--- src/rtl/tick_bcd_counter_pkg.sv ---
`default_nettype none
// ============================================================================
//  Module      : tick_bcd_counter_pkg
//  Description : Shared clock/counter constants: default digit count, BCD
//                digit width and the largest legal BCD digit value.
//  Revision    : 1.0 - initial release
// ============================================================================
package tick_bcd_counter_pkg;

    // Number of BCD digits the counter carries unless overridden
    localparam int c_ndig_default = 4;

    // Bits per BCD digit
    localparam int c_digit_w = 4;

    // Largest value a single BCD digit may hold
    localparam logic [c_digit_w-1:0] c_bcd_max = 4'd9;

    // Zero value of a single BCD digit
    localparam logic [c_digit_w-1:0] c_bcd_zero = 4'd0;

endpackage : tick_bcd_counter_pkg
`default_nettype wire

--- src/rtl/bcd_digit.sv ---
`default_nettype none
// ============================================================================
//  Module      : bcd_digit
//  Description : One decade of the BCD counter. Steps up or down by one when
//                enabled, wrapping 9->0 / 0->9, and flags its extreme values
//                so the parent can build the ripple enables.
//  Revision    : 1.0 - initial release
// ============================================================================
module bcd_digit
    import tick_bcd_counter_pkg::*;
(
    input  logic                 clk,
    input  logic                 rst,
    input  logic                 clr,
    input  logic                 en,
    input  logic                 up,
    output logic [c_digit_w-1:0] value,
    output logic                 at_max,
    output logic                 at_min
);

    logic [c_digit_w-1:0] value_q;
    logic [c_digit_w-1:0] value_d;

    // Next digit value: clear wins, otherwise step with BCD wrap. Any value
    // above 9 is treated as the wrap point so the digit always returns to range.
    always_comb begin
        value_d = value_q;
        if (clr) begin
            value_d = c_bcd_zero;
        end else if (en) begin
            if (up) begin
                value_d = (value_q >= c_bcd_max) ? c_bcd_zero : value_q + 4'd1;
            end else begin
                value_d = ((value_q == c_bcd_zero) || (value_q > c_bcd_max))
                          ? c_bcd_max : value_q - 4'd1;
            end
        end
    end

    // Digit state register
    always_ff @(posedge clk) begin
        if (rst) begin
            value_q <= c_bcd_zero;
        end else begin
            value_q <= value_d;
        end
    end

    assign value  = value_q;
    assign at_max = (value_q == c_bcd_max);
    assign at_min = (value_q == c_bcd_zero);

endmodule : bcd_digit
`default_nettype wire

--- src/rtl/tick_bcd_counter.sv ---
`default_nettype none
// ============================================================================
//  Module      : tick_bcd_counter
//  Description : NDIG-digit up/down BCD counter stepped by rising edges of a
//                divided clock that is sampled as data. Produces a one-cycle
//                tick per detected edge and a one-cycle terminal-count pulse
//                when the count wraps.
//  Revision    : 1.0 - initial release
// ============================================================================
module tick_bcd_counter
    import tick_bcd_counter_pkg::*;
#(
    parameter int NDIG = c_ndig_default
)(
    input  logic                      clk,
    input  logic                      rst,
    input  logic                      mclk,
    input  logic                      run,
    input  logic                      up,
    input  logic                      clr,
    output logic [c_digit_w*NDIG-1:0] count,
    output logic                      tick,
    output logic                      tc
);

    // Delayed copy of mclk; resets high so an mclk already high when reset
    // is released cannot look like a fresh rising edge.
    logic mclk_d_q;
    logic mclk_d_d;
    logic tick_q;
    logic tick_d;
    logic tc_q;
    logic tc_d;

    logic            w_edge;
    logic            w_step;
    logic [NDIG-1:0] w_en;
    logic [NDIG-1:0] w_at_max;
    logic [NDIG-1:0] w_at_min;
    // w_low_max[i] / w_low_min[i]: every digit below i is at 9 / at 0
    logic [NDIG:0]   w_low_max;
    logic [NDIG:0]   w_low_min;

    assign w_edge = mclk & ~mclk_d_q;
    assign w_step = w_edge & run & ~clr;

    assign w_low_max[0] = 1'b1;
    assign w_low_min[0] = 1'b1;

    generate
        for (genvar i = 0; i < NDIG; i++) begin : g_digit
            assign w_low_max[i+1] = w_low_max[i] & w_at_max[i];
            assign w_low_min[i+1] = w_low_min[i] & w_at_min[i];
            assign w_en[i]        = w_step & (up ? w_low_max[i] : w_low_min[i]);

            bcd_digit u_digit (
                .clk    (clk),
                .rst    (rst),
                .clr    (clr),
                .en     (w_en[i]),
                .up     (up),
                .value  (count[c_digit_w*i +: c_digit_w]),
                .at_max (w_at_max[i]),
                .at_min (w_at_min[i])
            );
        end
    endgenerate

    // Next values for edge history, tick and wrap pulse; a wrap is a step
    // taken while every digit sits at the extreme in the step direction.
    always_comb begin
        mclk_d_d = mclk;
        tick_d   = w_edge;
        tc_d     = w_step & (up ? w_low_max[NDIG] : w_low_min[NDIG]);
    end

    // Edge history and registered pulse outputs
    always_ff @(posedge clk) begin
        if (rst) begin
            mclk_d_q <= 1'b1;
            tick_q   <= 1'b0;
            tc_q     <= 1'b0;
        end else begin
            mclk_d_q <= mclk_d_d;
            tick_q   <= tick_d;
            tc_q     <= tc_d;
        end
    end

    assign tick = tick_q;
    assign tc   = tc_q;

endmodule : tick_bcd_counter
`default_nettype wire
--- config.mk ---
export PLATFORM = asap7
export DESIGN_NAME = tick_bcd_counter
export DESIGN_NICKNAME = d
export VERILOG_FILES = /design/src/rtl/tick_bcd_counter_pkg.sv /design/src/rtl/bcd_digit.sv /design/src/rtl/tick_bcd_counter.sv
export SDC_FILE = /design/constraint.sdc
export NUM_CORES = 1
export LEC_CHECK = 0
export ABC_CLOCK_PERIOD_IN_PS = 390
export BUFFER_PORTS_ARGS = -buffer_cell BUFx4_ASAP7_75t_R
export CAP_MARGIN = 20
export CORE_MARGIN = 1.5
export CORE_UTILIZATION = 45
export CORNER = BC
export CTS_CLUSTER_SIZE = 16
export DETAILED_ROUTE_END_ITERATION = 8
export GPL_ROUTABILITY_DRIVEN = 0
export HOLD_SLACK_MARGIN = 8.0
export PLACE_DENSITY = 0.76
export SLEW_MARGIN = 20
export SYNTH_ARGS = -nofsm -noshare
export SYNTH_HDL_FRONTEND = slang
export SYNTH_HIERARCHICAL = 1
export SYNTH_MINIMUM_KEEP_SIZE = 0
export SYNTH_SLANG_ARGS = --single-unit
--- constraint.sdc ---
# times in ps, capacitances in fF
create_clock -name clk -period 390 [get_ports clk]
set_input_delay 78 -clock clk [delete_from_list [all_inputs] [get_ports clk]]
set_output_delay 78 -clock clk [all_outputs]
set_load 3 [all_outputs]
==> impl_table.tex, run 1 <==
\begin{tabular}{lr}
\hline
Metric & Value \\
\hline
\multicolumn{2}{l}{\textbf{Run status}} \\
\quad Status & complete, no violations \\
\multicolumn{2}{l}{\textbf{Setup path}} \\
\quad Kind of critical path & reg2out \\
\quad Critical path startpoint category & flop \\
\quad Critical register-to-register path endpoint & g\_digit[1].u\_digit/value[3] \\
\quad Req. time, crit path & 312 ps \\
\quad Worst Reg-to-Reg Cells & 8 \\
\quad Critical Path Sink Type & output port \\
\quad Launching point of the worst reg2reg path & g\_digit[0].u\_digit/value[0] \\
\quad Crit path arrival time & 144 ps \\
\quad Slowest Stage Delay on Critical Path & 72 ps \\
\quad Bufs and invs on worst path & 2 \\
\quad Slowest stage cell, crit path & DFFHQNx1\_ASAP7\_75t\_R \\
\quad Cell breakdown of the critical path & INVx5 > BUFx4 \\
\quad Cell family contributing the most delay on the critical path & flip-flops \\
\quad Worst-path fanout max & 9 \\
\quad Register-to-register path setup slack & 177 ps \\
\multicolumn{2}{l}{\textbf{Die}} \\
\quad Initial standard-cell utilization of the core & 45.9\% \\
\quad Placement row count & 27 \\
\quad Core area & 53.9 sq um \\
\quad Die Wd & 10.4 um \\
\quad Die area & 108 sq um \\
\quad Die height & 10.4 um \\
\quad Ports & 24 \\
\multicolumn{2}{l}{\textbf{Synth}} \\
\quad Top cells by area, synth & DFFHQNx1\_ASAP7\_75t\_R, OA21x2\_ASAP7\_75t\_R, OA211x2\_ASAP7\_75t\_R \\
\quad Syn avg cell area & 0.119 sq um \\
\quad Sequential area share after synthesis & 22.4\% \\
\quad Ranking of synthesized cells by instance count & OA21x2\_ASAP7\_75t\_R, INVx1\_ASAP7\_75t\_R, DFFHQNx1\_ASAP7\_75t\_R, NAND2x1\_ASAP7\_75t\_R \\
\quad Post-synth top area share & 22.4\% \\
\quad Mapped Nets & 214 \\
\quad Top FF cell, synth & DFFHQNx1\_ASAP7\_75t\_R \\
\quad Synth warnings & 36 \\
\quad Synth cell types & 24 \\
\quad Combined area of all synthesized cells & 24.7 sq um \\
\quad Count of mapped cells out of synthesis & 208 \\
\quad Yosys reg bits & 19 \\
\quad Top cell type by total area after synthesis & DFFHQNx1\_ASAP7\_75t\_R \\
\quad Count leader, synth & OA21x2\_ASAP7\_75t\_R \\
\quad Share of flip-flops with an asynchronous set or reset after synthesis & 0\% \\
\multicolumn{2}{l}{\textbf{Routing}} \\
\quad Iteration count of the initial detailed-routing pass & 2 \\
\quad Routed M2 length & 175 um \\
\quad Wire length on M3 & 193 um \\
\quad Routed wire length per instance & 1.49 um \\
\quad Vias post-DR & 1807 \\
\quad Antenna-violating nets left & 0 \\
\quad DRC violations left & 0 \\
\quad Sum of routed wire length over all layers & 410 um \\
\quad Total length of routed M4 wires & 30 um \\
\quad First-iteration detailed-routing DRC count & 16 \\
\quad Uppermost signal routing layer after detailed routing & M5 \\
\quad Vias per Instance & 6.55 \\
\multicolumn{2}{l}{\textbf{Cells and area}} \\
\quad Ant diodes & 0 \\
\quad Final core area utilization & 50.7\% \\
\quad Synthesis-to-finish area growth & 10.5\% \\
\quad Nets & 229 \\
\quad Share of cells above drive strength 1 & 49.5\% \\
\multicolumn{2}{l}{\textbf{Global routing}} \\
\quad Total routing usage reported by global routing & 4.73\% \\
\quad Global-route wire length before repair & 703 um \\
\quad Via count of the first global-routing pass & 1606 \\
\quad GRT Residual Overflow & 0 \\
\quad Largest net degree at the start of global routing & 41 \\
\multicolumn{2}{l}{\textbf{Clock network}} \\
\quad Clock transition at the registers of the reported paths & 26 ps \\
\quad Post CTS Setup Buffer Count & 0 \\
\quad Maximum buffer depth of the clock tree & 2 \\
\quad Cells resized by post-CTS repair & 0 \\
\quad Count of H-tree levels built during CTS & 1 \\
\quad Clock tree from TritonCTS & done \\
\quad CTS Sinks & 19 \\
\quad Post-CTS Hold Fix Bufs & 0 \\
\quad Later-pin clock latency in the skew report & 34 ps \\
\quad CTS Root Cell & BUFx2\_ASAP7\_75t\_R \\
\quad CTS buffer count & 3 \\
\multicolumn{2}{l}{\textbf{Flow run}} \\
\quad Max Cap Violations & 0 \\
\multicolumn{2}{l}{\textbf{Power}} \\
\quad PnR Total Power & 0.145 mW \\
\quad Leakage power summed over all cells & 20.6 nW \\
\quad Pwr dens & 5300 nW/um\^{}2 \\
\quad Max IR drop VDD & 0.00129 V \\
\multicolumn{2}{l}{\textbf{Timing}} \\
\quad RSZ-0062 raised after global routing & no \\
\quad Accumulated negative setup slack & 0 ps \\
\quad Portion of the clock cycle consumed by the worst path in the final layout & 57.0\% \\
\quad Final setup violation count & 0 \\
\quad Least-Margin Pin Slew & 77.3 ps \\
\quad Setup skew after layout & 3.26 ps \\
\quad Final Hold Fails & 0 \\
\quad Max-slew violation count & 0 \\
\quad Worst slew slack as a fraction of its limit & 75.9\% \\
\quad Hold Worst Slack & 33.5 ps \\
\quad Max Clock Freq & 4.50 GHz \\
\quad Fin crit period & 222 ps \\
\multicolumn{2}{l}{\textbf{Min path}} \\
\quad Type of the tightest min-delay check & reg2reg \\
\quad Start point of the worst min-delay path & mclk\_d\_q \\
\quad Endpoint with the worst hold slack & tick \\
\quad Number of stages on the worst hold path & 1 \\
\multicolumn{2}{l}{\textbf{Place}} \\
\quad Sum of net half-perimeters after detailed placement & 306 um \\
\quad Port bufs & 23 \\
\hline
\end{tabular}
-- worst max-delay path by stage --
stage                                start                           to  cells after the start
2_1_floorplan  g_digit[0].u_digit/value[3]  g_digit[3].u_digit/value[3]                      7
3_3_place_gp                            up  g_digit[3].u_digit/value[3]                      7
3_5_place_dp                            up  g_digit[3].u_digit/value[3]                      7
4_1_cts        g_digit[0].u_digit/value[0]                     count[0]                      2
5_1_grt        g_digit[0].u_digit/value[0]                     count[0]                      2
6_report       g_digit[3].u_digit/value[0]                    count[12]                      2
-- metrics by stage --
stage	setup WS [ps]	std cells	instance area, sq um
2_1_floorplan	190	208	24.7
3_3_place_gp	149	272	26.9
3_5_place_dp	147	272	26.9
4_1_cts	167	276	27.3
5_1_grt	161	276	27.3
6_report	168	276	27.3
-- worst register-to-register path, delay by kind of cell (launching register included) --
kind | cells | stage delay, ps
DFF | 1 | 69
buffers and inverters | 2 | 27
AOI/OAI and AO/OA | 3 | 50
and+or+nand+nor | 3 | 67
-- where the power goes --
part	total, mW	switching [mW]	internal [mW]
clock network	0.0519	0.0241	0.0278
logic	0.0180	0.00964	0.00832
registers	0.0749	0.00116	0.0737
total	0.145	0.0349	0.110
-- final cells by class --
class | instances | area, sq um
timing repair buffer | 23 | 2.35
sequential | 19 | 5.54
fill | 289 | 26.6
tap | 54 | 1.57
clock buffer | 4 | 0.452
multi-input combinational | 143 | 15.4
inverter | 33 | 2.03
-- kinds of logic (layout without fill, tap and decap cells) --
group / after synthesis / in the layout / synth area share (%)
compound gates: 72 / 72 / 32.5
xor+xnor: 8 / 8 / 5.42
buf+inv: 46 / 60 / 15.4
flops: 19 / 19 / 22.4
simple gates: 63 / 63 / 24.2
-- layout by cell type, fill, tap and decap left out, drive strengths merged --
master,instances
AND2,3
AND3,11
AND4,19
AND5,1
AO21,13
AO221,4
BUF,27
DFFHQN,19
INV,33
NAND2,16
NOR2,4
OA21,34
OA211,13
OA31,4
OAI21,4
OR2,5
OR4,4
XOR2,8
-- routing by layer --
metal,vias to the layer above,GRT usage [%]
M1,757,-
M2,944,11.4
M3,91,8.85
M4,15,1.14
M5,0,1.60
M6,0,0
M7,-,0
-- sequential cells by signal (all words and copies together), names as in the netlist --
signal,count
tick,1
g_digit.u_digit/value,16
tc,1
mclk_d_q,1
Power figures use the tool's default switching activity.
==> inputs of run 2 (changes only) <==
--- a/config.mk
+++ b/config.mk
@@ -5,7 +5,8 @@
 export SDC_FILE = /design/constraint.sdc
 export NUM_CORES = 1
 export LEC_CHECK = 0
-export ABC_CLOCK_PERIOD_IN_PS = 390
+export ABC_AREA = 1
+export ABC_CLOCK_PERIOD_IN_PS = 227
 export BUFFER_PORTS_ARGS = -buffer_cell BUFx4_ASAP7_75t_R
 export CAP_MARGIN = 20
 export CORE_MARGIN = 1.5
==> constraint.sdc (replaced) <==
# times in ps, capacitances in fF
create_clock -name clk -period 227 [get_ports clk]
set_input_delay 45.4 -clock clk [delete_from_list [all_inputs] [get_ports clk]]
set_output_delay 45.4 -clock clk [all_outputs]
set_load 3 [all_outputs]
==> run 2 against run 1 <==
Net effect: global-route usage up 0.17 points; largest power group unchanged; register-to-register slack worse by 150 ps; design area is 9.7% higher; combinational power increased by 110%.
==> impl_table.tex, run 2 <==
\begin{tabular}{lr}
\hline
Metric & Value \\
\hline
\multicolumn{2}{l}{\textbf{Place}} \\
\quad Sum of net half-perimeters after detailed placement & 358 um \\
\quad Port bufs & 23 \\
\multicolumn{2}{l}{\textbf{Clock network}} \\
\quad Later-pin clock latency in the skew report & 35 ps \\
\quad Count of H-tree levels built during CTS & 1 \\
\quad Clock tree from TritonCTS & done \\
\quad Clock transition at the registers of the reported paths & 27 ps \\
\quad CTS buffer count & 3 \\
\quad Cells resized by post-CTS repair & 0 \\
\quad Maximum buffer depth of the clock tree & 2 \\
\quad Post CTS Setup Buffer Count & 0 \\
\quad CTS Sinks & 19 \\
\quad Post-CTS Hold Fix Bufs & 0 \\
\quad CTS Root Cell & BUFx2\_ASAP7\_75t\_R \\
\multicolumn{2}{l}{\textbf{Timing}} \\
\quad Final setup violation count & 0 \\
\quad Accumulated negative setup slack & 0 ps \\
\quad RSZ-0062 raised after global routing & no \\
\quad Worst slew slack as a fraction of its limit & 78.4\% \\
\quad Least-Margin Pin Slew & 69.1 ps \\
\quad Final Hold Fails & 0 \\
\quad Max Clock Freq & 5.06 GHz \\
\quad Portion of the clock cycle consumed by the worst path in the final layout & 87.0\% \\
\quad Fin crit period & 198 ps \\
\quad Setup skew after layout & 3.16 ps \\
\quad Max-slew violation count & 0 \\
\multicolumn{2}{l}{\textbf{Synth}} \\
\quad Top cell type by total area after synthesis & DFFHQNx1\_ASAP7\_75t\_R \\
\quad Yosys reg bits & 19 \\
\quad Sequential area share after synthesis & 20.4\% \\
\quad Count of mapped cells out of synthesis & 235 \\
\quad Top FF cell, synth & DFFHQNx1\_ASAP7\_75t\_R \\
\quad Mapped Nets & 241 \\
\quad Combined area of all synthesized cells & 27.2 sq um \\
\quad Synth cell types & 21 \\
\quad Syn avg cell area & 0.116 sq um \\
\quad Count leader, synth & INVx1\_ASAP7\_75t\_R \\
\quad Post-synth top area share & 20.4\% \\
\quad Synth warnings & 36 \\
\quad Top cells by area, synth & DFFHQNx1\_ASAP7\_75t\_R, AOI21x1\_ASAP7\_75t\_R, AO21x1\_ASAP7\_75t\_R \\
\quad Ranking of synthesized cells by instance count & INVx1\_ASAP7\_75t\_R, AOI21x1\_ASAP7\_75t\_R, AO21x1\_ASAP7\_75t\_R, NOR2x1\_ASAP7\_75t\_R, DFFHQNx1\_ASAP7\_75t\_R \\
\quad Share of flip-flops with an asynchronous set or reset after synthesis & 0\% \\
\multicolumn{2}{l}{\textbf{Setup path}} \\
\quad Kind of critical path & reg2reg \\
\quad Critical Path Sink Type & flop \\
\quad Register-to-register path setup slack & 29 ps \\
\quad Req. time, crit path & 253 ps \\
\quad Cell breakdown of the critical path & NOR2x1 > AND3x1 > NAND2x1 > NOR2x1 > INVx1 > AOI21x1 > INVx2 > AO21x1 > AOI21x1 \\
\quad Slowest Stage Delay on Critical Path & 57 ps \\
\quad Critical register-to-register path endpoint & g\_digit[3].u\_digit/value[3] \\
\quad Worst-path fanout max & 7 \\
\quad Bufs and invs on worst path & 2 \\
\quad Crit path arrival time & 224 ps \\
\quad Critical path startpoint category & flop \\
\quad Worst Reg-to-Reg Cells & 9 \\
\quad Launching point of the worst reg2reg path & g\_digit[1].u\_digit/value[0] \\
\quad Slowest stage cell, crit path & DFFHQNx1\_ASAP7\_75t\_R \\
\quad Cell family contributing the most delay on the critical path & simple AND/OR/NAND/NOR gates \\
\multicolumn{2}{l}{\textbf{Power}} \\
\quad Leakage power summed over all cells & 19.6 nW \\
\quad Max IR drop VDD & 0.00198 V \\
\quad Pwr dens & 7750 nW/um\^{}2 \\
\quad PnR Total Power & 0.232 mW \\
\multicolumn{2}{l}{\textbf{Cells and area}} \\
\quad Ant diodes & 0 \\
\quad Leading cell types in the layout, fill and taps excluded & INVx1\_ASAP7\_75t\_R, AOI21x1\_ASAP7\_75t\_R, AO21x1\_ASAP7\_75t\_R \\
\quad Most common library cell in the layout ignoring fill and taps & INVx1\_ASAP7\_75t\_R \\
\quad Synthesis-to-finish area growth & 10.2\% \\
\quad Share of cells above drive strength 1 & 29.2\% \\
\quad Nets & 260 \\
\quad Flip-flop count of the largest register after layout & 16 \\
\multicolumn{2}{l}{\textbf{Routing}} \\
\quad Sum of routed wire length over all layers & 434 um \\
\quad Antenna-violating nets left & 0 \\
\quad Vias per Instance & 5.84 \\
\quad Vias post-DR & 1805 \\
\quad Routed wire length per instance & 1.40 um \\
\quad Iteration count of the initial detailed-routing pass & 4 \\
\quad DRC violations left & 0 \\
\quad First-iteration detailed-routing DRC count & 12 \\
\multicolumn{2}{l}{\textbf{Die}} \\
\quad Initial standard-cell utilization of the core & 46.6\% \\
\quad Die height & 10.8 um \\
\quad Placement row count & 28 \\
\quad Ports & 24 \\
\quad Die area & 116 sq um \\
\quad Core area & 58.4 sq um \\
\quad Die Wd & 10.8 um \\
\multicolumn{2}{l}{\textbf{Global routing}} \\
\quad GRT Residual Overflow & 0 \\
\quad Largest net degree at the start of global routing & 15 \\
\quad Total routing usage reported by global routing & 4.90\% \\
\quad Global-route wire length before repair & 742 um \\
\quad Via count of the first global-routing pass & 1680 \\
\multicolumn{2}{l}{\textbf{Min path}} \\
\quad Endpoint with the worst hold slack & tick \\
\quad Type of the tightest min-delay check & in2reg \\
\quad Number of stages on the worst hold path & 2 \\
\quad Start point of the worst min-delay path & mclk \\
\multicolumn{2}{l}{\textbf{Run status}} \\
\quad Status & complete, no violations \\
\multicolumn{2}{l}{\textbf{Flow run}} \\
\quad Max Cap Violations & 0 \\
\hline
\end{tabular}
==> run 2: per-stage QoR <==
step,setup slack (ps),util (%),cells,hold slack (ps),instance area (sq um)
finish,29.4,51.3,309,27.1,30.0
global route,23.4,51.3,309,25.5,30.0
CTS,30.8,51.3,309,26.4,30.0
detailed placement,29.5,50.8,305,40.9,29.7
global placement,32.3,50.8,305,39.6,29.7
floorplan,40.7,-,235,38.8,27.2
==> run 2: how the worst max path moves through the flow <==
stage	start	cells after the start	end	slack, ps
2_1_floorplan	g_digit[1].u_digit/value[0]	10	g_digit[3].u_digit/value[0]	41
3_3_place_gp	g_digit[1].u_digit/value[0]	9	g_digit[3].u_digit/value[3]	32
3_5_place_dp	g_digit[1].u_digit/value[2]	8	g_digit[3].u_digit/value[1]	30
4_1_cts	g_digit[1].u_digit/value[0]	9	g_digit[3].u_digit/value[3]	31
5_1_grt	g_digit[1].u_digit/value[0]	9	g_digit[3].u_digit/value[0]	23
6_report	g_digit[1].u_digit/value[0]	9	g_digit[3].u_digit/value[3]	29
==> run 2: power breakdown <==
| group | switching [mW] | total (mW) | internal (mW) |
|---|---|---|---|
| combinational | 0.0236 | 0.0379 | 0.0142 |
| clock | 0.0426 | 0.0663 | 0.0237 |
| sequential | 0.00158 | 0.128 | 0.127 |
==> run 2: cells by family (layout without fill, tap and decap cells) <==
kind of cell           count (synthesis)  in the layout  share of synthesized area [%]
XOR/XNOR                               8              8                           4.72
buffers and inverters                 60             78                           15.2
flip-flops                            19             19                           20.4
AO/OA/AOI/OAI                         72             72                           28.3
AND/OR/NAND/NOR                       76             76                           31.4
==> run 2: area by class of cell <==
type	count	area, sq um
clock buffer	4	0.292
fill	322	28.4
inverter	44	2.04
multi-input combinational	156	17.5
sequential	19	5.54
tap	56	1.63
timing repair buffer	30	2.96
==> run 2: metal layers <==
layer / wire length (um) / vias up / GRT usage (%)
M1: - / 771 / -
M2: 182 / 956 / 11.5
M3: 208 / 66 / 9.45
M4: 30 / 12 / 1.03
M5: 13 / 0 / 1.70
M6: 0 / 0 / 0
M7: 0 / - / 0
==> inputs of run 3 (changes only) <==
--- a/config.mk
+++ b/config.mk
@@ -6,7 +6,7 @@
 export NUM_CORES = 1
 export LEC_CHECK = 0
 export ABC_AREA = 1
-export ABC_CLOCK_PERIOD_IN_PS = 227
+export ABC_CLOCK_PERIOD_IN_PS = 220
 export BUFFER_PORTS_ARGS = -buffer_cell BUFx4_ASAP7_75t_R
 export CAP_MARGIN = 20
 export CORE_MARGIN = 1.5
==> constraint.sdc (replaced) <==
# times in ps, capacitances in fF
create_clock -name clk -period 220 [get_ports clk]
set_input_delay 44 -clock clk [delete_from_list [all_inputs] [get_ports clk]]
set_output_delay 44 -clock clk [all_outputs]
set_load 3 [all_outputs]
==> run 3 against run 2 <==
Net effect: sequential cell count is the same; power is 2.8% higher; via count grew 1.8%; combinational power rose by 4%; clock power up 2%; hold slack got worse by 1.6 ps; die area did not move; core utilization increased by 0.60 points; design area grew 1.2%; wire length up 2.1%; fmax rose by 0.98%; critical path type unchanged; largest cell class unchanged; largest power group unchanged.
==> impl_table.tex, run 3 (synthesis results as in run 2) <==
\begin{tabular}{lr}
\hline
Metric & Value \\
\hline
\multicolumn{2}{l}{\textbf{Run status}} \\
\quad Status & complete, no violations \\
\multicolumn{2}{l}{\textbf{Flow run}} \\
\quad Max Cap Violations & 0 \\
\multicolumn{2}{l}{\textbf{Timing}} \\
\quad Max Clock Freq & 5.11 GHz \\
\quad Portion of the clock cycle consumed by the worst path in the final layout & 88.9\% \\
\quad Minimum setup slack in the final design & 24.4 ps \\
\quad Least-Margin Pin Slew & 67.9 ps \\
\quad Final Hold Fails & 0 \\
\quad Setup skew after layout & 2.55 ps \\
\quad Worst slew slack as a fraction of its limit & 78.8\% \\
\quad Max-slew violation count & 0 \\
\quad Fin crit period & 196 ps \\
\quad Accumulated negative setup slack & 0 ps \\
\quad RSZ-0062 raised after global routing & no \\
\quad Final setup violation count & 0 \\
\quad Hold Worst Slack & 25.5 ps \\
\multicolumn{2}{l}{\textbf{Die}} \\
\quad Initial standard-cell utilization of the core & 46.6\% \\
\quad Ports & 24 \\
\quad Die height & 10.8 um \\
\quad Core area & 58.4 sq um \\
\quad Die area & 116 sq um \\
\quad Placement row count & 28 \\
\quad Die Wd & 10.8 um \\
\multicolumn{2}{l}{\textbf{Global routing}} \\
\quad Via count of the first global-routing pass & 1738 \\
\quad GRT Residual Overflow & 0 \\
\quad Largest net degree at the start of global routing & 15 \\
\quad Global-route wire length before repair & 759 um \\
\quad Total routing usage reported by global routing & 4.97\% \\
\multicolumn{2}{l}{\textbf{Min path}} \\
\quad Type of the tightest min-delay check & in2reg \\
\multicolumn{2}{l}{\textbf{Routing}} \\
\quad Sum of routed wire length over all layers & 443 um \\
\quad Vias per Instance & 5.87 \\
\quad DRC violations left & 0 \\
\quad Routed M2 length & 194 um \\
\quad Routed wire length per instance & 1.42 um \\
\quad Wire length on M3 & 206 um \\
\quad Antenna-violating nets left & 0 \\
\quad Iteration count of the initial detailed-routing pass & 2 \\
\quad First-iteration detailed-routing DRC count & 2 \\
\quad Total length of routed M4 wires & 25 um \\
\quad Vias post-DR & 1837 \\
\multicolumn{2}{l}{\textbf{Power}} \\
\quad Pwr dens & 7870 nW/um\^{}2 \\
\quad PnR Total Power & 0.239 mW \\
\quad Leakage power summed over all cells & 20.3 nW \\
\quad Max IR drop VDD & 0.00201 V \\
\multicolumn{2}{l}{\textbf{Clock network}} \\
\quad CTS Sinks & 19 \\
\quad Maximum buffer depth of the clock tree & 2 \\
\quad Clock transition at the registers of the reported paths & 26 ps \\
\quad Later-pin clock latency in the skew report & 34 ps \\
\quad Clock tree from TritonCTS & done \\
\quad CTS buffer count & 3 \\
\quad CTS Root Cell & BUFx2\_ASAP7\_75t\_R \\
\quad Count of H-tree levels built during CTS & 1 \\
\quad Cells resized by post-CTS repair & 0 \\
\quad Post CTS Setup Buffer Count & 0 \\
\quad Post-CTS Hold Fix Bufs & 0 \\
\multicolumn{2}{l}{\textbf{Setup path}} \\
\quad Critical path startpoint category & flop \\
\quad Critical Path Sink Type & flop \\
\quad Bufs and invs on worst path & 2 \\
\quad Slowest stage cell, crit path & DFFHQNx1\_ASAP7\_75t\_R \\
\quad Cell breakdown of the critical path & NOR2x1 > AND3x1 > NAND2x1 > NOR2x1 > INVx1 > AOI21x1 > INVx2 > AO21x1 > AOI21x1 \\
\quad Worst-path fanout max & 7 \\
\quad Crit path arrival time & 222 ps \\
\quad Kind of critical path & reg2reg \\
\quad Cell family contributing the most delay on the critical path & simple AND/OR/NAND/NOR gates \\
\quad Req. time, crit path & 247 ps \\
\quad Slowest Stage Delay on Critical Path & 57 ps \\
\multicolumn{2}{l}{\textbf{Cells and area}} \\
\quad Share of cells above drive strength 1 & 30.4\% \\
\quad Ant diodes & 0 \\
\quad Synthesis-to-finish area growth & 11.5\% \\
\quad Leading cell types in the layout, fill and taps excluded & INVx1\_ASAP7\_75t\_R, AOI21x1\_ASAP7\_75t\_R, AO21x1\_ASAP7\_75t\_R \\
\quad Flip-flop count of the largest register after layout & 16 \\
\quad Final core area utilization & 51.9\% \\
\quad Nets & 264 \\
\quad Most common library cell in the layout ignoring fill and taps & INVx1\_ASAP7\_75t\_R \\
\quad FILL cells & 359 \\
\multicolumn{2}{l}{\textbf{Place}} \\
\quad Worst Setup Slack post-DPL & 23.2 ps \\
\quad Sum of net half-perimeters after detailed placement & 366 um \\
\quad Port bufs & 23 \\
\hline
\end{tabular}
==> run 3: cell count changes in the layout (fill, tap and decap cells not counted) <==
cell               previous run  this run
BUFx3_ASAP7_75t_R             7        11
==> run 3: final cells by class <==
cell class                 count  area, sq um  area share (%)
tap                           56         1.63            5.38
sequential                    19         5.54            18.3
clock buffer                   4        0.292           0.962
timing repair buffer          34         3.31            10.9
inverter                      44         2.04            6.73
multi-input combinational    156         17.5            57.7
==> run 3: metal layers <==
metal	vias up	part of all wire, %	GRT usage, %
M1	779	-	-
M2	975	44	11.7
M3	71	47	9.37
M4	12	5.6	1.07
M5	0	3.6	1.99
M6	0	0	0
M7	-	0	0
==> run 3: worst reg2reg max path: cells and delay by family (launching register included) <==
kind | cells | stage delay, ps
flops | 1 | 57
buf+inv | 2 | 24
simple gates | 4 | 62
compound gates | 3 | 45
==> run 3: metrics by stage <==
stage          std cells  cell area, sq um
3_5_place_dp         309              30.0
4_1_cts              313              30.3
6_report             313              30.3
2_1_floorplan        235              27.2
5_1_grt              313              30.3
3_3_place_gp         309              30.0
==> run 3: where the power goes <==
part           total [mW]  leakage [nW]  switching (mW)  internal (mW)
registers           0.132          3.11         0.00145          0.131
clock network      0.0674         0.174          0.0430         0.0244
logic              0.0393          17.0          0.0245         0.0148
total               0.239          20.3          0.0690          0.170
==> run 3: worst paths after layout <==
check	from	to	slack, ps	cells past startpoint
setup reg to reg	g_digit[0].u_digit/value[0]	g_digit[3].u_digit/value[0]	24	9
hold reg to reg	mclk_d_q	tick	40	1
hold / removal	mclk	tick	25	2
setup / recovery	g_digit[0].u_digit/value[0]	g_digit[3].u_digit/value[0]	24	9
